<file path="config.mk">
export PLATFORM = ihp-sg13g2
export DESIGN_NAME = ir_prefetch
export DESIGN_NICKNAME = d
export VERILOG_FILES = /design/src/rtl/ir_prefetch_pkg.sv /design/src/rtl/ir_fifo.sv /design/src/rtl/ir_prefetch.sv
export SDC_FILE = /design/constraint.sdc
export NUM_CORES = 1
export LEC_CHECK = 0
export ABC_AREA = 1
export BUFFER_PORTS_ARGS = -buffer_cell sg13g2_buf_2
export CAP_MARGIN = 20
export CORE_MARGIN = 20
export CORE_UTILIZATION = 30
export CTS_BUF_LIST = sg13g2_buf_4 sg13g2_buf_8 sg13g2_buf_16
export DETAILED_ROUTE_END_ITERATION = 16
export PLACE_DENSITY = 0.44
export SLEW_MARGIN = 15
export SYNTH_ARGS = -nofsm -noshare
export SYNTH_HDL_FRONTEND = slang
export SYNTH_SLANG_ARGS = --single-unit
export TNS_END_PERCENT = 5
</file>
<file path="constraint.sdc">
create_clock -name clk -period 2.94 [get_ports clk]
set_input_delay 0 -clock clk [delete_from_list [all_inputs] [get_ports clk]]
set_output_delay 0 -clock clk [all_outputs]
set_load 0.005 [all_outputs]
</file>
<file path="src/rtl/ir_prefetch_pkg.sv">
// Shared definitions for the prefetching instruction register: default widths,
// the per-cycle IR action encoding and a small parameter sanity helper.
package ir_prefetch_pkg;

    localparam int DEF_DATA_W = 8;
    localparam int DEF_OP_W   = 4;
    localparam int DEF_ARG_W  = 4;
    localparam int DEF_DEPTH  = 4;

    // What the IR register does on the coming edge, decided once per cycle
    typedef enum logic [2:0] {
        IR_HOLD,
        IR_FLUSH,
        IR_LOAD_HEAD,
        IR_BYPASS,
        IR_DRAIN
    } ir_action_e;

    function automatic logic is_pow2(input int n);
        return (n >= 2) && ((n & (n - 1)) == 0);
    endfunction

endpackage

</file>
<file path="src/rtl/ir_fifo.sv">
// Prefetch queue: storage array with separate occupancy count so full and
// empty stay unambiguous while the pointers wrap naturally.
module ir_fifo
    import ir_prefetch_pkg::*;
#(
    parameter int DATA_W = DEF_DATA_W,
    parameter int DEPTH  = DEF_DEPTH,
    localparam int PTR_W = $clog2(DEPTH),
    localparam int CNT_W = PTR_W + 1
) (
    input  logic              clk,
    input  logic              clr,
    input  logic              flush,
    input  logic              push,
    input  logic              pop,
    input  logic [DATA_W-1:0] wr_data,
    output logic [DATA_W-1:0] rd_data,
    output logic [CNT_W-1:0]  count,
    output logic              full,
    output logic              empty
);

    logic [DATA_W-1:0] mem [DEPTH];
    logic [PTR_W-1:0]  wr_ptr;
    logic [PTR_W-1:0]  rd_ptr;

    if (!is_pow2(DEPTH)) begin : g_bad_depth
        $error("ir_fifo: DEPTH must be a power of two >= 2");
    end

    // Storage carries no reset; only pointers and count define what is valid
    always_ff @(posedge clk) begin
        if (push) begin
            mem[wr_ptr] <= wr_data;
        end
    end

    always_ff @(posedge clk or negedge clr) begin
        if (!clr) begin
            wr_ptr <= '0;
            rd_ptr <= '0;
            count  <= '0;
        end else if (flush) begin
            wr_ptr <= '0;
            rd_ptr <= '0;
            count  <= '0;
        end else begin
            if (push) begin
                wr_ptr <= wr_ptr + PTR_W'(1);
            end
            if (pop) begin
                rd_ptr <= rd_ptr + PTR_W'(1);
            end
            case ({push, pop})
                2'b10:   count <= count + CNT_W'(1);
                2'b01:   count <= count - CNT_W'(1);
                default: count <= count;
            endcase
        end
    end

    assign rd_data = mem[rd_ptr];
    assign full    = (count == CNT_W'(DEPTH));
    assign empty   = (count == '0);

endmodule

</file>
<file path="src/rtl/ir_prefetch.sv">
// Instruction register fed by a prefetch queue, with an empty-queue bypass,
// branch flush and a sticky overflow flag; splits the IR into opcode/operand.
module ir_prefetch
    import ir_prefetch_pkg::*;
#(
    parameter int DATA_W = DEF_DATA_W,
    parameter int OP_W   = DEF_OP_W,
    parameter int ARG_W  = DEF_ARG_W,
    parameter int DEPTH  = DEF_DEPTH,
    localparam int CNT_W = $clog2(DEPTH) + 1
) (
    input  logic              clk,
    input  logic              clr,
    input  logic [DATA_W-1:0] d_in,
    input  logic              li_bar,
    input  logic              nxt,
    input  logic              flush,
    output logic [OP_W-1:0]   y_1,
    output logic [ARG_W-1:0]  y_2,
    output logic              valid,
    output logic              empty,
    output logic              full,
    output logic [CNT_W-1:0]  count,
    output logic              ovf
);

    if (DATA_W != OP_W + ARG_W) begin : g_bad_width
        $error("ir_prefetch: DATA_W must equal OP_W + ARG_W");
    end

    ir_action_e        action;
    logic              push_req;
    logic              fifo_push;
    logic              fifo_pop;
    logic              ovf_set;
    logic [DATA_W-1:0] fifo_head;
    logic [DATA_W-1:0] ir_q;

    // Flush beats everything; an empty queue with a load pending feeds the IR directly
    always_comb begin
        action    = IR_HOLD;
        push_req  = 1'b0;
        fifo_pop  = 1'b0;
        fifo_push = 1'b0;
        ovf_set   = 1'b0;
        if (flush) begin
            action = IR_FLUSH;
        end else if (nxt) begin
            if (!empty) begin
                action = IR_LOAD_HEAD;
            end else if (!li_bar) begin
                action = IR_BYPASS;
            end else begin
                action = IR_DRAIN;
            end
        end
        push_req  = !li_bar && !flush && (action != IR_BYPASS);
        fifo_pop  = (action == IR_LOAD_HEAD);
        fifo_push = push_req && (!full || fifo_pop);
        ovf_set   = push_req && full && !fifo_pop;
    end

    ir_fifo #(
        .DATA_W (DATA_W),
        .DEPTH  (DEPTH)
    ) u_fifo (
        .clk     (clk),
        .clr     (clr),
        .flush   (flush),
        .push    (fifo_push),
        .pop     (fifo_pop),
        .wr_data (d_in),
        .rd_data (fifo_head),
        .count   (count),
        .full    (full),
        .empty   (empty)
    );

    always_ff @(posedge clk or negedge clr) begin
        if (!clr) begin
            ir_q  <= '0;
            valid <= 1'b0;
        end else begin
            case (action)
                IR_LOAD_HEAD: begin
                    ir_q  <= fifo_head;
                    valid <= 1'b1;
                end
                IR_BYPASS: begin
                    ir_q  <= d_in;
                    valid <= 1'b1;
                end
                IR_FLUSH, IR_DRAIN: begin
                    valid <= 1'b0;
                end
                default: begin
                    valid <= valid;
                end
            endcase
        end
    end

    // Sticky until reset so software can see that a fetch was ever lost
    always_ff @(posedge clk or negedge clr) begin
        if (!clr) begin
            ovf <= 1'b0;
        end else if (ovf_set) begin
            ovf <= 1'b1;
        end
    end

    assign y_1 = ir_q[DATA_W-1 -: OP_W];
    assign y_2 = ir_q[ARG_W-1:0];

endmodule
</file>
<file path="ihp-sg13g2_excerpts/config.mk">
# Excerpt of ihp-sg13g2/config.mk
# The design's config.mk overrides what is set with ?=.
export DONT_USE_CELLS += \
sg13g2_lgcp_1 \
sg13g2_sighold \
sg13g2_slgcp_1 \
sg13g2_dfrbp_2
export CORE_MARGIN ?= 17.5
export PLACE_DENSITY ?= 0.65
export MIN_ROUTING_LAYER    ?= Metal2
export MAX_ROUTING_LAYER    ?= Metal5
</file>
<file path="ihp-sg13g2_excerpts/tech.lef">
# Excerpt of ihp-sg13g2/lef/sg13g2_tech.lef
LAYER Metal2
  TYPE ROUTING ;
  DIRECTION VERTICAL ;
  PITCH 0.48 ;
  WIDTH 0.20 ;
END Metal2
LAYER Metal3
  TYPE ROUTING ;
  DIRECTION HORIZONTAL ;
  PITCH 0.42 ;
  WIDTH 0.20 ;
END Metal3
LAYER Metal4
  TYPE ROUTING ;
  DIRECTION VERTICAL ;
  PITCH 0.48 ;
  WIDTH 0.20 ;
END Metal4
LAYER Metal5
  TYPE ROUTING ;
  DIRECTION HORIZONTAL ;
  PITCH 0.42 ;
  WIDTH 0.20 ;
END Metal5
# Excerpt of ihp-sg13g2/lef/sg13g2_stdcell.lef
SITE CoreSite
  CLASS CORE ;
  SIZE 0.48 BY 3.78 ;
END CoreSite
</file>
<file path="ihp-sg13g2_excerpts/setRC.tcl">
# Excerpt of ihp-sg13g2/setRC.tcl
# Resistance in kohm and capacitance in pF, per um of wire. Final timing uses extracted values instead.
set_layer_rc -layer Metal2 -resistance 2.53519E-03 -capacitance 1.69121E-04
set_layer_rc -layer Metal3 -resistance 1.54329E-03 -capacitance 1.82832E-04
set_layer_rc -layer Metal4 -resistance 6.31424E-04 -capacitance 1.66454E-04
set_layer_rc -layer Metal5 -resistance 6.84051E-04 -capacitance 8.57431E-05
set_wire_rc -signal -resistance 2.07259E-03 -capacitance 1.73072E-04
set_wire_rc -clock -resistance 2.48603E-03 -capacitance 1.44812E-04
</file>
<file path="ihp-sg13g2_excerpts/cells.lib">
/* An excerpt, not the whole library; the values are those that the flow read. Cells: for some kinds
   of gate, the type with the most total area after synthesis of the first run. It also covers part
   of the worst setup path after layout of the first run. Some of that path's arcs have their delay
   table, with only the index points near the path's slews and loads. Everything else is left out.
   */
/* ihp-sg13g2/lib/sg13g2_stdcell_typ_1p20V_25C.lib */
library (sg13g2_stdcell_typ_1p20V_25C) {
  delay_model : table_lookup;
  capacitive_load_unit (1,pf);
  leakage_power_unit : "1pW";
  time_unit : "1ns";
  voltage_unit : "1V";
  nom_temperature : 25;
  nom_voltage : 1.2;
  operating_conditions (sg13g2_stdcell_typ_1p20V_25C) {
    process : 1;
    temperature : 25;
    voltage : 1.2;
  }
  lu_table_template (TIMING_DELAY_7x7ds1) {
    variable_1 : input_net_transition;
    variable_2 : total_output_net_capacitance;
  }
  cell (sg13g2_a21oi_1) {
    area : 9.072;
    cell_leakage_power : 114.477;
    pin (Y) {
      direction : "output";
      function : "!((A1*A2)+B1)";
    }
    pin (A1) {
      direction : "input";
      capacitance : 0.00301392;
      rise_capacitance : 0.00298592;
      fall_capacitance : 0.00304192;
    }
    pin (A2) {
      direction : "input";
      capacitance : 0.00304949;
      rise_capacitance : 0.00309582;
      fall_capacitance : 0.00300316;
    }
    pin (B1) {
      direction : "input";
      capacitance : 0.00287829;
      rise_capacitance : 0.0029488;
      fall_capacitance : 0.00280779;
    }
  }
  cell (sg13g2_buf_1) {
    area : 7.2576;
    pin (X) {
      direction : "output";
      function : "A";
      timing () {
        related_pin : "A";
        timing_sense : positive_unate;
        timing_type : combinational;
        cell_fall (TIMING_DELAY_7x7ds1) {
          index_1 ("0.0186, 0.0966, 0.174");
          index_2 ("0.0234, 0.039");
          values ( \
            "0.107891, 0.142774", \
            "0.142136, 0.177085", \
            "0.163464, 0.198522" \
          );
        }
      }
    }
    pin (A) {
      direction : "input";
      capacitance : 0.00226339;
      rise_capacitance : 0.00229273;
      fall_capacitance : 0.00223405;
    }
  }
  cell (sg13g2_dfrbpq_1) {
    area : 48.9888;
    cell_leakage_power : 510.516;
    pin (Q) {
      direction : "output";
      function : "IQ";
      timing () {
        related_pin : "CLK";
        timing_sense : non_unate;
        timing_type : rising_edge;
        cell_rise (TIMING_DELAY_7x7ds1) {
          index_1 ("0.0186, 0.0966");
          index_2 ("0.0234, 0.039");
          values ( \
            "0.221556, 0.264872", \
            "0.259702, 0.303134" \
          );
        }
      }
    }
    pin (CLK) {
      direction : "input";
      capacitance : 0.00276968;
      rise_capacitance : 0.00296935;
      fall_capacitance : 0.00253673;
    }
    pin (D) {
      direction : "input";
      capacitance : 0.00141962;
      rise_capacitance : 0.00140953;
      fall_capacitance : 0.00142972;
    }
    pin (RESET_B) {
      direction : "input";
      capacitance : 0.00508666;
      rise_capacitance : 0.00509659;
      fall_capacitance : 0.00507838;
    }
    ff (IQ,IQN) {
      clear : "RESET_B'";
      clocked_on : "CLK";
      next_state : "D";
    }
  }
  cell (sg13g2_inv_1) {
    area : 5.4432;
    cell_leakage_power : 63.0032;
    pin (Y) {
      direction : "output";
      function : "!(A)";
    }
    pin (A) {
      direction : "input";
      capacitance : 0.00286745;
      rise_capacitance : 0.0029192;
      fall_capacitance : 0.00281571;
    }
  }
  cell (sg13g2_nand2_1) {
    area : 7.2576;
    cell_leakage_power : 81.2456;
    pin (Y) {
      direction : "output";
      function : "!(A*B)";
    }
    pin (A) {
      direction : "input";
      capacitance : 0.00288593;
      rise_capacitance : 0.00292764;
      fall_capacitance : 0.00284422;
    }
    pin (B) {
      direction : "input";
      capacitance : 0.00297812;
      rise_capacitance : 0.00309603;
      fall_capacitance : 0.0028602;
    }
  }
  cell (sg13g2_nand3_1) {
    area : 9.072;
    pin (Y) {
      direction : "output";
      function : "!(A*B*C)";
      timing () {
        related_pin : "B";
        timing_sense : negative_unate;
        timing_type : combinational;
        cell_fall (TIMING_DELAY_7x7ds1) {
          index_1 ("0.0186, 0.0966");
          index_2 ("0.001, 0.0234");
          values ( \
            "0.0533148, 0.188643", \
            "0.0793009, 0.223065" \
          );
        }
      }
    }
    pin (A) {
      direction : "input";
      capacitance : 0.00287977;
      rise_capacitance : 0.00291574;
      fall_capacitance : 0.0028438;
    }
    pin (B) {
      direction : "input";
      capacitance : 0.00300949;
      rise_capacitance : 0.00311491;
      fall_capacitance : 0.00290407;
    }
    pin (C) {
      direction : "input";
      capacitance : 0.00297917;
      rise_capacitance : 0.00310025;
      fall_capacitance : 0.00285809;
    }
  }
  cell (sg13g2_nor2_1) {
    area : 7.2576;
    pin (Y) {
      direction : "output";
      function : "!(A+B)";
      timing () {
        related_pin : "B";
        timing_sense : negative_unate;
        timing_type : combinational;
        cell_fall (TIMING_DELAY_7x7ds1) {
          index_1 ("0.0186, 0.0966, 0.174");
          index_2 ("0.001, 0.0234, 0.039");
          values ( \
            "0.0219387, 0.0737406, 0.108211", \
            "0.0431965, 0.119781, 0.157191", \
            "0.0545436, 0.154157, 0.198188" \
          );
        }
      }
    }
    pin (A) {
      direction : "input";
      capacitance : 0.00304068;
      rise_capacitance : 0.00301218;
      fall_capacitance : 0.00306918;
    }
    pin (B) {
      direction : "input";
      capacitance : 0.00291906;
      rise_capacitance : 0.00299277;
      fall_capacitance : 0.00284534;
    }
  }
  cell (sg13g2_o21ai_1) {
    area : 9.072;
    cell_leakage_power : 126.64;
    pin (Y) {
      direction : "output";
      function : "!((A1+A2)*B1)";
      timing () {
        related_pin : "A2";
        timing_sense : negative_unate;
        timing_type : combinational;
        cell_rise (TIMING_DELAY_7x7ds1) {
          index_1 ("0.0966, 0.174, 0.3294");
          index_2 ("0.001, 0.0234");
          values ( \
            "0.0878974, 0.251992", \
            "0.108542, 0.286795", \
            "0.138326, 0.351492" \
          );
        }
      }
    }
    pin (A1) {
      direction : "input";
      capacitance : 0.00337155;
      rise_capacitance : 0.00346418;
      fall_capacitance : 0.00327892;
    }
    pin (A2) {
      direction : "input";
      capacitance : 0.0033406;
      rise_capacitance : 0.00352754;
      fall_capacitance : 0.00315366;
    }
    pin (B1) {
      direction : "input";
      capacitance : 0.00320963;
      rise_capacitance : 0.00329962;
      fall_capacitance : 0.00311964;
    }
  }
}
</file>
# Word level (Yosys, flattened, before mapping)

Memory sizes are Yosys's and may differ from the RTL's.
Index checks and enable logic that the tools add are counted.

Input bits: 13
Memories kept: 1
Logic and storage cells: 51
Register bits: 17
RAM bits: 32
Output and inout port bits: 15
Bits in read-only memories: 0
Bits in latches: 0

Shifts and indexed selects: 0
Bitwise operators: 0
Multiply operators: 0
Divide/modulo/power cells: 0
Add/subtract/negate cells: 4
Magnitude comparators: 0
Muxes and demuxes: 14
Reduce and logical (&&, ||, !) cells: 18
Equal/unequal tests: 8

Memories:

| name       | words | bits a word | rd ports | clocked after Yosys merged registers in | write ports | line          | RTL |
|---|---|---|---|---|---|---|---|
| u_fifo.mem | 4     | 8           | 1        | 0                                       | 1           | ir_fifo.sv:23 | `logic [DATA_W-1:0] mem [DEPTH];` |

Operators with widths:

| cell                  | count |
|---|---|
| $pmux W8 S2           | 1 |
| $mux W3               | 5 |
| $mux W2               | 4 |
| $reduce_bool A2 Y1    | 4 |
| $eq A3 B2 Y1 const B  | 2 |
| $eq A3 B3 Y1 const B  | 2 |
| $pmux W3 S2           | 1 |
| $logic_and A1 B1 Y1   | 5 |
| $add A2 B1 Y2 const B | 2 |
| $logic_not A1 Y1      | 4 |
| $reduce_or A2 Y1      | 2 |
| $add A3 B1 Y3 const B | 1 |
| $eq A3 B1 Y1 const B  | 1 |
| $logic_not A3 Y1      | 1 |
| $ne A3 B2 Y1 const B  | 1 |
| $reduce_bool A3 Y1    | 1 |
| $sub A3 B1 Y3 const B | 1 |
| $eq A2 B1 Y1 const B  | 1 |
| $eq A2 B2 Y1 const B  | 1 |
| $mux W1               | 2 |
| $pmux W1 S2           | 1 |
| $logic_or A1 B1 Y1    | 1 |

# Logic depth before layout (Yosys ltp)

Gate-level depths: netlist of the first run.

Depth in word-level cells: 10
Gate-level depth with buffers: 10
Mapped depth without buffers: 9

# Cells and area by module

Synthesis of the first run repeated with hierarchy kept, for this count alone.

Cell total of the unflattened synthesis: 284
Area, all modules: 4385.1 µm²

By module, submodules not included:

| module      | sequential area each (µm²) | cells an instance | area an instance (µm²) | times used |
|---|---|---|---|---|
| ir_fifo     | 1910.6                     | 210               | 3379.9                 | 1 |
| ir_prefetch | 489.9                      | 74                | 1005.2                 | 1 |

# Worst setup path before layout of the first run

Ideal clock, no wire load.

Kind: flip-flop to flip-flop
From: register u_fifo.count[1]
To: memory u_fifo.mem[1][0] (netlist bit)
Arrival time: 0.953 ns
Path slack: 1.860 ns
Library setup time: 0.127 ns
Stages on the path, launching flop included: 8
Data required time: 2.813 ns
Path buffers: 1
Cell sequence: dfrbpq_1 > nor3_2 > nand2_2 > nand3_1 > nor2_2 > nand2_2 > buf_8 > o21ai_1

Longest elaborated chain between the ends: 9

Ends and longest elaborated chain:

| element                                                          | line                                 | RTL |
|---|---|---|
| from (decl)                                                      | ir_fifo.sv:18                        | `output logic [CNT_W-1:0] count,` |
| from (signal assigned)                                           | ir_fifo.sv:55                        | `2'b10: count <= count + CNT_W'(1);` |
| from (signal assigned)                                           | ir_fifo.sv:56                        | `2'b01: count <= count - CNT_W'(1);` |
| from (signal assigned)                                           | ir_fifo.sv:57                        | `default: count <= count;` |
| $logic_not A3 Y1 *                                               | ir_fifo.sv:64                        | `assign empty = (count == '0);` |
| named net empty                                                  | ir_prefetch.sv:21                    | `output logic empty,` |
| $mux W3 *                                                        | ir_prefetch.sv:49                    | `if (!empty) begin` |
| $mux W3 *                                                        | ir_prefetch.sv:48                    | `end else if (nxt) begin` |
| $mux W3 *                                                        | ir_prefetch.sv:46                    | `if (flush) begin` |
| $ne A3 B2 Y1 / $eq A3 B2 Y1 (equally long branches)              | ir_prefetch.sv:57, ir_prefetch.sv:58 |  |
| $logic_and A1 B1 Y1 / $logic_or A1 B1 Y1 (equally long branches) | ir_prefetch.sv:57, ir_prefetch.sv:59 |  |
| $logic_and A1 B1 Y1 *                                            | ir_prefetch.sv:59                    | `fifo_push = push_req && (!full \|\| fifo_pop);` |
| $mux W1 *                                                        | ir_fifo.sv:33                        | `if (push) begin` |
| $mux W1 (implied by the code) *                                  | ir_fifo.sv:34                        | `mem[wr_ptr] <= wr_data;` |
| to (decl)                                                        | ir_fifo.sv:23                        |  |

Mark *: on every way through the listed nets, which the timed path passes. The rest lies on a longest branch.

# Worst setup path in the final report of the first run

From: register u_fifo.count[1]
To: memory u_fifo.mem[1][6] (netlist bit)

Longest elaborated chain between the ends: 9

Ends and longest elaborated chain:

| element                                                          | line |
|---|---|
| $logic_not A3 Y1                                                 | ir_fifo.sv:64 |
| $mux W3                                                          | ir_prefetch.sv:49 |
| $mux W3                                                          | ir_prefetch.sv:48 |
| $mux W3                                                          | ir_prefetch.sv:46 |
| $ne A3 B2 Y1 / $eq A3 B2 Y1 (equally long branches)              | ir_prefetch.sv:57, ir_prefetch.sv:58 |
| $logic_and A1 B1 Y1 / $logic_or A1 B1 Y1 (equally long branches) | ir_prefetch.sv:57, ir_prefetch.sv:59 |
| $logic_and A1 B1 Y1 *                                            | ir_prefetch.sv:59 |
| $mux W1 *                                                        | ir_fifo.sv:33 |
| $mux W1 (implied by the code) *                                  | ir_fifo.sv:34 |

Mark *: on every way between the ends. The rest lies on a longest branch, timed or not.

# Use of the excerpt's cells after synthesis of the first run

Cells by type:

| library cell     | count | area (µm²) |
|---|---|---|
| dfrbpq_1         | 49    | 2400.5 |
| nand2_1          | 61    | 442.7 |
| o21ai_1          | 38    | 344.7 |
| a21oi_1          | 28    | 254.0 |
| inv_1            | 26    | 141.5 |
| nor2_1           | 12    | 87.1 |
| nand3_1          | 7     | 63.5 |
| buf_1            | 4     | 29.0 |
| other types (16) | 46    | 560.6 |
| all cells        | 271   | 4323.7 |

# Worst setup path after layout of the first run, arc by arc

With extracted wires. A load is pins plus wire; the timer also models wire resistance, so a delay can differ from the table's value at that load.

Kind: flip-flop to flip-flop
Clock arrival at the launching flip-flop: 0.2400 ns

Arc by arc:

| library cell | pins     | edge in and out | input wire delay (ns) | input transition (ns) | load capacitance (pF) | arc delay (ns) | output arrival (ns) |
|---|---|---|---|---|---|---|---|
| dfrbpq_1     | CLK to Q | rise to rise    | 0.0000                | 0.0522                | 0.0367                | 0.2750         | 0.5150 |
| nor2_1       | B to Y   | rise to fall    | 0.0002                | 0.1540                | 0.0115                | 0.0953         | 0.6105 |
| nand3_1      | B to Y   | fall to rise    | 0.0001                | 0.0676                | 0.0036                | 0.0555         | 0.6660 |
| nand3_1      | B to Y   | rise to fall    | 0.0000                | 0.0502                | 0.0202                | 0.1829         | 0.8490 |
| nor2_2       | B to Y   | fall to rise    | 0.0002                | 0.1856                | 0.0149                | 0.1263         | 0.9756 |
| nand2_2      | A to Y   | rise to fall    | 0.0002                | 0.1040                | 0.0174                | 0.0941         | 1.0698 |
| buf_1        | A to X   | fall to fall    | 0.0001                | 0.0741                | 0.0296                | 0.1458         | 1.2157 |
| buf_1        | A to X   | fall to fall    | 0.0005                | 0.0976                | 0.0323                | 0.1621         | 1.3783 |
| o21ai_1      | A2 to Y  | fall to rise    | 0.0004                | 0.1059                | 0.0036                | 0.1099         | 1.4886 |

Arrival time: 1.4886 ns
Data required time: 3.0506 ns
Path slack: 1.5619 ns

==> results of run 1 <==
-- through the flow --
step | hold slack, ps | cells | cell area [µm²] | util [%]
after floorplan | 52.72 | 302 | 4549 | -
after detailed placement | 182.6 | 337 | 4779 | 34.12
final | 21.22 | 357 | 5013 | 35.79
after CTS | 9.641 | 357 | 5013 | 35.79
after global routing | 20.47 | 357 | 5013 | 35.79
after global placement | 181.5 | 337 | 4779 | 34.12
-- cell families (layout without fill, tap and decap cells) --
| group | count (synthesis) | after routing | synth area share, % |
|---|---|---|---|
| xor gates and xnor gates | 2 | 2 | 0.6714 |
| DFF | 49 | 49 | 55.52 |
| buffers and inverters | 40 | 95 | 7.302 |
| and+or+nand+nor | 105 | 105 | 19.89 |
| AOI/OAI and AO/OA | 74 | 74 | 16.45 |
| other | 1 | 32 | 0.1679 |
-- Yosys cell counts --
master            n  share of area, %
sg13g2_nor2_1    12               2.0
sg13g2_tiehi      1              0.17
sg13g2_buf_1      4              0.67
sg13g2_inv_2      3              0.50
sg13g2_nor3_1     8               1.7
sg13g2_nand2_1   61                10
sg13g2_a221oi_1   7               2.3
sg13g2_a21oi_1   28               5.9
sg13g2_o21ai_1   38               8.0
sg13g2_nand3_1    7               1.5
sg13g2_dfrbpq_1  49                56
sg13g2_nand2_2    8               2.0
sg13g2_and2_1     1              0.21
sg13g2_inv_1     26               3.3
sg13g2_buf_8      3               1.6
sg13g2_a22oi_1    1              0.25
sg13g2_nand3b_1   1              0.29
sg13g2_nor2_2     2              0.50
sg13g2_xnor2_1    2              0.67
sg13g2_nand2b_1   1              0.21
sg13g2_buf_2      1              0.21
sg13g2_buf_4      3               1.0
sg13g2_nor3_2     2              0.76
sg13g2_nand4_1    2              0.50
-- area by class of cell --
type                    instances  area [µm²]  area share [%]
clock buffers                   9       130.6           2.606
clock inverters                 7       38.10          0.7600
inverters                      29       163.3           3.257
multi-input cells             181        1600           31.92
flip-flops and latches         49        2400           47.88
tie cells                      32       232.2           4.633
repair buffers                 50       448.2           8.940
-- power by group through the flow --
stage          Clock [mW]  Combinational, mW  Sequential (mW)
2_1_floorplan           0              0.325             1.32
3_5_place_dp            0              0.493             1.34
5_1_grt             0.319              0.572             1.35
6_report            0.282              0.487             1.33
3_3_place_gp            0              0.493             1.34
4_1_cts             0.295              0.498             1.33
-- worst paths after layout --
path / from / endpoint / slack (ps) / cells past startpoint
worst min-delay path: d_in[4] / u_fifo.mem[0][4] / 20 / 3
worst max-delay path: u_fifo.count[1] / u_fifo.mem[1][6] / 1560 / 8
max in group asynchronous: clr / ir_q[6] / 2310 / 3
min in group asynchronous: clr / u_fifo.count[1] / 300 / 2
worst min register to register: ovf / ovf / 280 / 1
worst max register to register: u_fifo.count[1] / u_fifo.mem[1][6] / 1560 / 8
-- state kept, by name (all words and copies together) (netlist names) --
signal / count
u_fifo.mem: 32
ir_q: 8
u_fifo.count: 3
ovf: 1
u_fifo.rd_ptr: 2
valid: 1
u_fifo.wr_ptr: 2
-- tightest hold or removal path, delay by kind of cell --
| kind | cells | cell delay (ps) |
|---|---|---|
| compound gates | 1 | 80 |
| buf+inv | 2 | 150 |
-- metal layers --
metal | routed length, µm | vias up | track usage [%]
Metal1 | - | 1074 | -
Metal4 | 89 | 0 | 0
Metal5 | 0 | - | 0
Metal2 | 4305 | 878 | 11.17
Metal3 | 4054 | 14 | 7.999
==> summary.txt, run 1 <==
=================================================================================
Crit. End Element ..................................................    flip-flop
Half-perimeter wire length after detailed placement ................     6.277 mm
Die area ...........................................................  0.02562 mm²
Number of endpoints failing setup at the final stage ...............            0
Area Overhead vs Synth .............................................       15.95%
Maximum number of buffers from clock root to sink ..................            2
First-pass DRT Iterations ..........................................            4
Clock latency of the later-clocked register in the worst-skew pair .       240 ps
Post-layout nets ...................................................          365
Relative contribution of sequential cells to total power ...........        63.3%
Clock Pin Slew Worst Setup and Hold Paths ..........................        50 ps
Count of yosys warnings during synthesis ...........................            1
Post-CTS sizing ....................................................            0
Synth Instances ....................................................          271
Cell internal pwr ..................................................     1.562 mW
Post-detailed-route via-to-cell ratio ..............................        5.507
Routed wire length .................................................     8.448 mm
WL per Instance ....................................................     23.66 µm
Worst Setup Path Type .............................................. flip-flop to flip-flop
Min-Delay Path Class ............................................... input port to flip-flop
Status .............................................................    completed
Pre-CTS setup slack ................................................      1576 ps
Peak fanout along the critical path ................................            8
Clock group share of total power ...................................        13.5%
Die width ..........................................................     160.1 µm
Max VDD drop .......................................................     5.148 mV
# H-tree levels ....................................................            3
Fraction of power spent switching nets .............................       25.55%
Tap cells ..........................................................            0
Number of buffers inserted during clock tree synthesis .............            9
Pins over their fanout limit .......................................            0
Total of flip-flops plus latches after synthesis ...................           49
Die H ..............................................................     160.1 µm
Post-Route Setup TNS ...............................................         0 ps
Vias ...............................................................         1966
Pin count of the biggest net entering global routing ...............            9
Fin. max-slew vios .................................................            0
Count of standard-cell rows ........................................           31
Slew @ Worst Pin ...................................................     268.8 ps
Post-cts hold buffer count .........................................            4
Overall power after layout .........................................     2.098 mW
Maximum clock frequency ............................................    725.6 MHz
Synth Cell Area .................................................... 0.004324 mm²
Setup repair after global routing missed its margin ................        false
Total power per unit cell area ..................................... 418.6 mW/mm²
Final Hold Violating Endpoints .....................................            0
Largest incremental delay on the critical path .....................       270 ps
Logic pwr share ....................................................        23.2%
Placeable core area ................................................  0.01401 mm²
Most frequent cells in the layout .................................. 61 x sg13g2_nand2_1, 49 x sg13g2_dfrbpq_1, 38 x sg13g2_o21ai_1
Relative slew slack ................................................       89.28%
Layout cell share with drive strength beyond 1 .....................       14.29%
Final worst-path cycle share .......................................       46.87%
Max_cap viols ......................................................            0
Antenna-violating nets left ........................................            0
Initial antenna violation count ....................................            0
Cell chosen for the clock root ..................................... sg13g2_buf_4
First-pass GRT wire length .........................................     13.46 mm
PortBufs ...........................................................           27
Final weighted congestion in routability-driven placement ..........       0.4725
Data arrival time of the critical path .............................      1490 ps
Average instance area after synthesis ..............................    15.95 µm²
Slowest cell on crit path .......................................... sg13g2_dfrbpq_1
Antenna diode count ................................................            0
Initial Util .......................................................       30.87%
Seq/Total Area, Yosys ..............................................       55.52%
Ports placed on the boundary .......................................           28
Total net switching power ..........................................    0.5362 mW
Cell family with most CP delay ..................................... simple AND/OR/NAND/NOR gates
Number of DRC markers in iteration 0 ...............................           54
Critical path buffers and inverters ................................            2
Vias in the first global route .....................................         2085
Leading cell type in the layout, fill and taps excluded ............ sg13g2_nand2_1
Grt ovf ............................................................            0
Remaining routing DRC violations ...................................            0
Worst setup skew after layout ......................................     3.466 ps
Clock sink count ...................................................           49
Clock tree from TritonCTS ..........................................         done
Total routing usage reported by global routing .....................       4.705%
Cell-by-cell trace of the critical path ............................ nor2_1 > nand3_1 > nand3_1 > nor2_2 > nand2_2 > buf_1 > buf_1 > o21ai_1
Number of filler cells placed in the layout ........................          948
Final period demand of the worst path ..............................      1378 ps
Startpoint class of the critical path ..............................    flip-flop
Slack of the critical path .........................................      1562 ps
Number of buffers added for setup after CTS ........................            0
P_leak .............................................................     572.1 nW
Number of distinct library cells after synthesis ...................           24
Worst EP required ..................................................      3050 ps
=================================================================================
No activity file was read; power rests on OpenSTA's default activity.
==> inputs of run 2 (changes only) <==
--- a/config.mk
+++ b/config.mk
@@ -5,14 +5,14 @@
 export SDC_FILE = /design/constraint.sdc
 export NUM_CORES = 1
 export LEC_CHECK = 0
-export ABC_AREA = 1
+export ABC_AREA = 0
 export BUFFER_PORTS_ARGS = -buffer_cell sg13g2_buf_2
 export CAP_MARGIN = 20
 export CORE_MARGIN = 20
 export CORE_UTILIZATION = 30
 export CTS_BUF_LIST = sg13g2_buf_4 sg13g2_buf_8 sg13g2_buf_16
 export DETAILED_ROUTE_END_ITERATION = 16
-export PLACE_DENSITY = 0.44
+export PLACE_DENSITY = 0.46
 export SLEW_MARGIN = 15
 export SYNTH_ARGS = -nofsm -noshare
 export SYNTH_HDL_FRONTEND = slang
==> constraint.sdc (replaced) <==
create_clock -name clk -period 1.2 [get_ports clk]
set_input_delay 0 -clock clk [delete_from_list [all_inputs] [get_ports clk]]
set_output_delay 0 -clock clk [all_outputs]
set_load 0.005 [all_outputs]
==> run 2 against run 1 <==
  * Synthesized cell count fell by 30%
  * Total power rose by 83%
  * Final cell count decreased by 23%
  * Combinational power down 1%
  * Highest routed layer unchanged
  * Fmax increased by 27%
  * Register-to-register slack got worse by 1400 ps
  * Core utilization rose by 1.1 points
==> summary.txt, run 2 <==
=================================================================================
Status .............................................................    completed
Min-Delay Path Class ............................................... input port to asynchronous set/reset pin
Initial antenna violation count ....................................            0
Yosys top cell by area ............................................. sg13g2_dfrbpq_1
Post-detailed-route via-to-cell ratio ..............................        5.560
Grt ovf ............................................................            0
Post-Route Setup TNS ...............................................         0 ps
Number of endpoints failing setup at the final stage ...............            0
Count of yosys warnings during synthesis ...........................            1
Average instance area after synthesis ..............................    22.64 µm²
Relative slew slack ................................................       86.95%
Number of DRC markers in iteration 0 ...............................           65
Remaining routing DRC violations ...................................            0
Launch point of the critical path .................................. u_fifo.count[2]
Antenna-violating nets left ........................................            0
Seq/Total Area, Yosys ..............................................       56.11%
Data arrival time of the critical path .............................      1200 ps
Die area ...........................................................  0.02541 mm²
Slew @ Worst Pin ...................................................     327.2 ps
PortBufs ...........................................................           27
Most frequent cells in the layout .................................. 49 x sg13g2_dfrbpq_1, 32 x sg13g2_mux2_1, 32 x sg13g2_tiehi
Cell family with most CP delay .....................................   flip-flops
Fin. max-slew vios .................................................            0
Final worst hold slack .............................................     23.60 ps
Worst setup skew after layout ......................................     8.852 ps
Critical path buffers and inverters ................................            1
Setup repair after global routing missed its margin ................        false
Clock tree from TritonCTS ..........................................         done
Maximum clock frequency ............................................    920.3 MHz
Number of buffers added for setup after CTS ........................            0
Max VDD drop .......................................................     6.542 mV
Worst EP required ..................................................      1310 ps
Largest register FFs ...............................................           32
Cell chosen for the clock root ..................................... sg13g2_buf_4
Overall power after layout .........................................     3.831 mW
Most instantiated cells after synthesis ............................ 49 x sg13g2_dfrbpq_1, 32 x sg13g2_mux2_1, 19 x sg13g2_inv_1, 16 x sg13g2_nor2_1
Final Hold Violating Endpoints .....................................            0
Pre-CTS setup slack ................................................     79.52 ps
Total of flip-flops plus latches after synthesis ...................           49
First-pass DRT Iterations ..........................................            4
Final period demand of the worst path ..............................      1087 ps
Utilization after layout ...........................................       36.92%
Synth Cell Area .................................................... 0.004278 mm²
Tap cells ..........................................................            0
Count of standard-cell rows ........................................           30
Biggest regs ....................................................... u_fifo.mem: 32 flops, ir_q: 8 flops, u_fifo.count: 3 flops
Layout cell share with drive strength beyond 1 .....................       15.64%
Clock sink count ...................................................           49
Cell-by-cell trace of the critical path ............................ xor2_1 > a21oi_2 > nand3b_1 > buf_1 > mux2_1
Post-synth top area share ..........................................       56.11%
Peak fanout along the critical path ................................            6
Max_cap viols ......................................................            0
Crit. End Element ..................................................    flip-flop
Pins over their fanout limit .......................................            0
Leading cell type in the layout, fill and taps excluded ............ sg13g2_dfrbpq_1
Final worst-path cycle share .......................................       90.55%
Total power per unit cell area ..................................... 768.6 mW/mm²
Clock Pin Slew Worst Setup and Hold Paths ..........................        50 ps
Most numerous cell in the Yosys netlist ............................ sg13g2_dfrbpq_1
Total routing usage reported by global routing .....................       4.134%
Half-perimeter wire length after detailed placement ................     5.444 mm
Ports placed on the boundary .......................................           28
# H-tree levels ....................................................            3
Register bank with the most flops ..................................   u_fifo.mem
Slowest cell on crit path .......................................... sg13g2_dfrbpq_1
Antenna diode count ................................................            0
Startpoint class of the critical path ..............................    flip-flop
P_leak .............................................................     551.3 nW
Pin count of the biggest net entering global routing ...............            9
Largest cells by area after synthesis .............................. sg13g2_dfrbpq_1 56%, sg13g2_mux2_1 14%, sg13g2_mux4_1 7.1%
WL per Instance ....................................................     27.05 µm
Slack of the critical path .........................................     113.4 ps
Placeable core area ................................................  0.01350 mm²
Largest incremental delay on the critical path .....................       220 ps
Worst Setup Path Type .............................................. flip-flop to flip-flop
Die width ..........................................................     159.4 µm
Vias in the first global route .....................................         1694
Post-layout nets ...................................................          283
Reg2reg start ...................................................... u_fifo.count[2]
First-pass GRT wire length .........................................     11.34 mm
Final weighted congestion in routability-driven placement ..........       0.5088
Die H ..............................................................     159.4 µm
Vias ...............................................................         1529
Initial Util .......................................................       31.69%
Flip-flop cell with the highest count after synthesis .............. sg13g2_dfrbpq_1
Number of distinct library cells after synthesis ...................           31
Area Overhead vs Synth .............................................       16.50%
Synth Instances ....................................................          189
Number of buffers inserted during clock tree synthesis .............            9
Clock latency of the later-clocked register in the worst-skew pair .       240 ps
Maximum number of buffers from clock root to sink ..................            2
Routed wire length .................................................     7.440 mm
=================================================================================
run 2: final cells by class:
class	instances	area, µm²
clock buffers	9	130.6
clock inverters	7	38.10
fillers	867	8515
inverters	19	103.4
multi-input cells	109	1584
flip-flops and latches	49	2400
tie cells	32	232.2
repair buffers	50	495.3
run 2: what timing repair did:
action | 4_1_cts | 5_1_grt
setup endpoints to repair | 0 | 4
hold buffers | 8 | 0
gates resized for setup | 0 | 1
endpoints found under the hold margin | 40 | 0
run 2: stage by stage:
step	cell area, µm²	std cells
6_report	4984	275
3_5_place_dp	4685	251
2_1_floorplan	4503	220
3_3_place_gp	4685	251
4_1_cts	4984	275
5_1_grt	4984	275
run 2: cells by family after synthesis:
kind of cell,after synthesis,share of synthesized area (%)
flip-flops,49,56.11
multiplexers,40,20.70
XOR/XNOR,5,1.696
buffers and inverters,30,6.701
AO/OA/AOI/OAI,18,5.173
AND/OR/NAND/NOR,46,9.457
other,1,0.1696
run 2: worst paths after layout:
kind | slack (ps) | to | cells past startpoint
setup reg to reg | 110 | u_fifo.mem[1][5] | 5
max in group asynchronous | 910 | ir_q[6] | 2
hold reg to reg | 290 | ovf | 1
hold / removal | 20 | u_fifo.rd_ptr[0] | 1
setup / recovery | 110 | u_fifo.mem[1][5] | 5
min in group clk | 20 | u_fifo.count[2] | 3
run 2: metal layers:
layer | routed length (µm) | track usage [%] | up-vias
Metal1 | - | - | 837
Metal5 | 0 | 0 | -
Metal3 | 3831 | 7.878 | 4
Metal2 | 3603 | 8.685 | 688
Metal4 | 5 | 0 | 0
run 2: worst reg2reg max path: cells and delay by family, from the launching register on:
kind            cells  stage delay [ps]
flops               1              220
mux                 1              170
compound gates      1              150
buf+inv             1              190
xor+xnor            1              120
simple gates        1              130
run 2: power breakdown:
part	internal, mW	switching (mW)
logic	0.303	0.178
registers	2.58	0.0979
clock network	0.294	0.373
total	3.18	0.649
==> inputs of run 3 (changes only) <==
--- a/config.mk
+++ b/config.mk
@@ -10,9 +10,9 @@
 export CAP_MARGIN = 20
 export CORE_MARGIN = 20
 export CORE_UTILIZATION = 30
-export CTS_BUF_LIST = sg13g2_buf_4 sg13g2_buf_8 sg13g2_buf_16
 export DETAILED_ROUTE_END_ITERATION = 16
 export PLACE_DENSITY = 0.46
+export SETUP_SLACK_MARGIN = 0.5
 export SLEW_MARGIN = 15
 export SYNTH_ARGS = -nofsm -noshare
 export SYNTH_HDL_FRONTEND = slang
==> run 3 against run 2 <==
  * Core utilization increased by 0.66 points
  * Total power increased by 0.61%
  * Largest power group unchanged
  * Setup slack improved by 100 ps
  * Clock power increased by 2%
  * Clock-buffer cell count unchanged
  * The run now ends with hold timing unresolved
  * Non-clock buffer count increased by 6
  * Clock skew increased by 1.8 ps
  * Fmax increased by 11%
==> summary.txt, run 3 (synthesis results as in run 2) <==
=================================================================================
Pin count of the biggest net entering global routing ...............            9
Initial Util .......................................................       31.69%
Area Overhead vs Synth .............................................       18.58%
Antenna-violating nets left ........................................            0
Number of DRC markers in iteration 0 ...............................           74
Clock sink count ...................................................           49
P_leak .............................................................     549.2 nW
Grt ovf ............................................................            0
Die area ...........................................................  0.02541 mm²
Final worst-path cycle share .......................................       81.94%
Status ............................................................. complete, but fails checks
Overall power after layout .........................................     3.854 mW
Remaining routing DRC violations ...................................            0
Number of buffers inserted during clock tree synthesis .............            9
Vias ...............................................................         1554
Post-detailed-route via-to-cell ratio ..............................        5.530
Clock tree from TritonCTS ..........................................         done
Pre-CTS setup slack ................................................     100.1 ps
Count of non-filler cells in the finished layout ...................          281
Max_cap viols ......................................................            0
Register bank with the most flops ..................................   u_fifo.mem
Total routing usage reported by global routing .....................       4.280%
Clock Pin Slew Worst Setup and Hold Paths ..........................        50 ps
Max VDD drop .......................................................     6.523 mV
Critical path buffers and inverters ................................            0
Final Hold Violating Endpoints .....................................            3
Placeable core area ................................................  0.01350 mm²
Clock latency of the later-clocked register in the worst-skew pair .       240 ps
Slowest cell on crit path .......................................... sg13g2_and3_2
Relative slew slack ................................................       90.62%
Vias in the first global route .....................................         1665
Startpoint class of the critical path ..............................    flip-flop
Failing checks .....................................................  hold timing
Post-Route Setup TNS ...............................................         0 ps
Largest incremental delay on the critical path .....................       260 ps
Cell-by-cell trace of the critical path ............................ xor2_1 > a21oi_2 > and3_2 > mux2_1
Pins over their fanout limit .......................................            0
Most frequent cells in the layout .................................. 46 x sg13g2_dfrbpq_1, 34 x sg13g2_buf_2, 32 x sg13g2_mux2_1, 32 x sg13g2_tiehi, 26 x sg13g2_inv_1
Maximum clock frequency ............................................     1017 MHz
Worst-case register-to-register setup slack ........................       220 ps
Antenna diode count ................................................            0
Post-cts hold buffer count .........................................            9
Tap cells ..........................................................            0
Setup repair after global routing missed its margin ................         true
Total power per unit cell area ..................................... 759.7 mW/mm²
Biggest regs ....................................................... u_fifo.mem: 32 flops, ir_q: 8 flops, u_fifo.count: 3 flops
Worst Setup Path Type .............................................. flip-flop to flip-flop
Number of endpoints failing setup at the final stage ...............            0
Data arrival time of the critical path .............................      1100 ps
Critical path depth ................................................            4
Initial antenna violation count ....................................            0
Critical path endpoint ............................................. u_fifo.mem[3][5]
PortBufs ...........................................................           27
First-pass DRT Iterations ..........................................            4
Number of cells after detailed placement ...........................          251
Worst EP required ..................................................      1320 ps
Post-layout nets ...................................................          289
Slack of the critical path .........................................     216.7 ps
Largest register FFs ...............................................           32
Ports placed on the boundary .......................................           28
Slew @ Worst Pin ...................................................     235.3 ps
Die width ..........................................................     159.4 µm
Min-Delay Path Class ............................................... input port to flip-flop
Maximum number of buffers from clock root to sink ..................            2
Leading cell type in the layout, fill and taps excluded ............ sg13g2_dfrbpq_1
# H-tree levels ....................................................            3
Fin. max-slew vios .................................................            0
Cell chosen for the clock root ..................................... sg13g2_buf_4
WL per Instance ....................................................     27.13 µm
Count of standard-cell rows ........................................           30
Layout cell share with drive strength beyond 1 .....................       19.22%
Peak fanout along the critical path ................................            8
Cell family with most CP delay ..................................... simple AND/OR/NAND/NOR gates
Worst setup skew after layout ......................................     10.67 ps
Final weighted congestion in routability-driven placement ..........       0.5151
End of the worst register-to-register path ......................... u_fifo.mem[3][5]
R2r worst-path depth ...............................................            4
First-pass GRT wire length .........................................     11.62 mm
Reg2reg start ...................................................... u_fifo.count[2]
Routed wire length .................................................     7.624 mm
Final worst hold slack .............................................    -10.27 ps
Die H ..............................................................     159.4 µm
Final period demand of the worst path ..............................     983.3 ps
Crit. End Element ..................................................    flip-flop
Half-perimeter wire length after detailed placement ................     5.484 mm
Launch point of the critical path .................................. u_fifo.count[2]
=================================================================================
-- run 3: changes by cell type in the layout (fill, tap and decap cells not counted), sizes merged --
| cell | before | now |
|---|---|---|
| buf | 51 | 56 |
| dlygate4sd3 | 8 | 9 |
-- run 3: worst min-delay path by stage --
stage	from	to	cells after the start	slack [ps]
6_report	d_in[5]	u_fifo.mem[1][5]	2	-10
5_1_grt	d_in[5]	u_fifo.mem[1][5]	2	-40
4_1_cts	d_in[5]	u_fifo.mem[1][5]	2	-20
3_5_place_dp	d_in[3]	ir_q[3]	3	220
3_3_place_gp	d_in[0]	ir_q[0]	3	220
2_1_floorplan	clr	ir_q[0]	0	100
-- run 3: layer usage --
metal	global-route usage, %	wire, µm	share of wire [%]	vias to the layer above
Metal4	0	117	1.5	0
Metal2	10.07	3869	51	684
Metal3	7.336	3638	48	22
Metal5	0	0	0	-
Metal1	-	-	-	848
-- run 3: repair_timing --
item,in CTS,in global routing
pin swaps,2,4
hold endpoints to repair,44,4
endpoints found under the setup margin,53,53
setup buffers,2,3
gates resized for setup,8,3
-- run 3: per-stage QoR --
stage	instance area, µm²	utilization [%]
2_1_floorplan	4505	-
3_3_place_gp	4696	34.78
3_5_place_dp	4696	34.78
4_1_cts	5046	37.38
5_1_grt	5073	37.58
6_report	5073	37.58
-- run 3: cell type report --
cell class	instances	area [µm²]
Fill cell	859	8426
Sequential cell	49	2406
Multi-Input combinational cell	109	1589
Timing Repair Buffer	56	573.4
Tie cell	32	232.2
Clock buffer	9	130.6
Inverter	19	103.4
Clock inverter	7	38.10
-- run 3: power by group --
| part | internal (mW) | switching, mW | total [mW] |
|---|---|---|---|
| clock | 0.294 | 0.385 | 0.680 |
| sequential | 2.59 | 0.101 | 2.69 |
| combinational | 0.313 | 0.176 | 0.488 |
-- run 3: worst reg2reg max path: stages (launching register included) --
cell and delay (ps):
sg13g2_dfrbpq_2 200, sg13g2_xor2_1 100, sg13g2_a21oi_2 120, sg13g2_and3_2 260
sg13g2_mux2_1 190
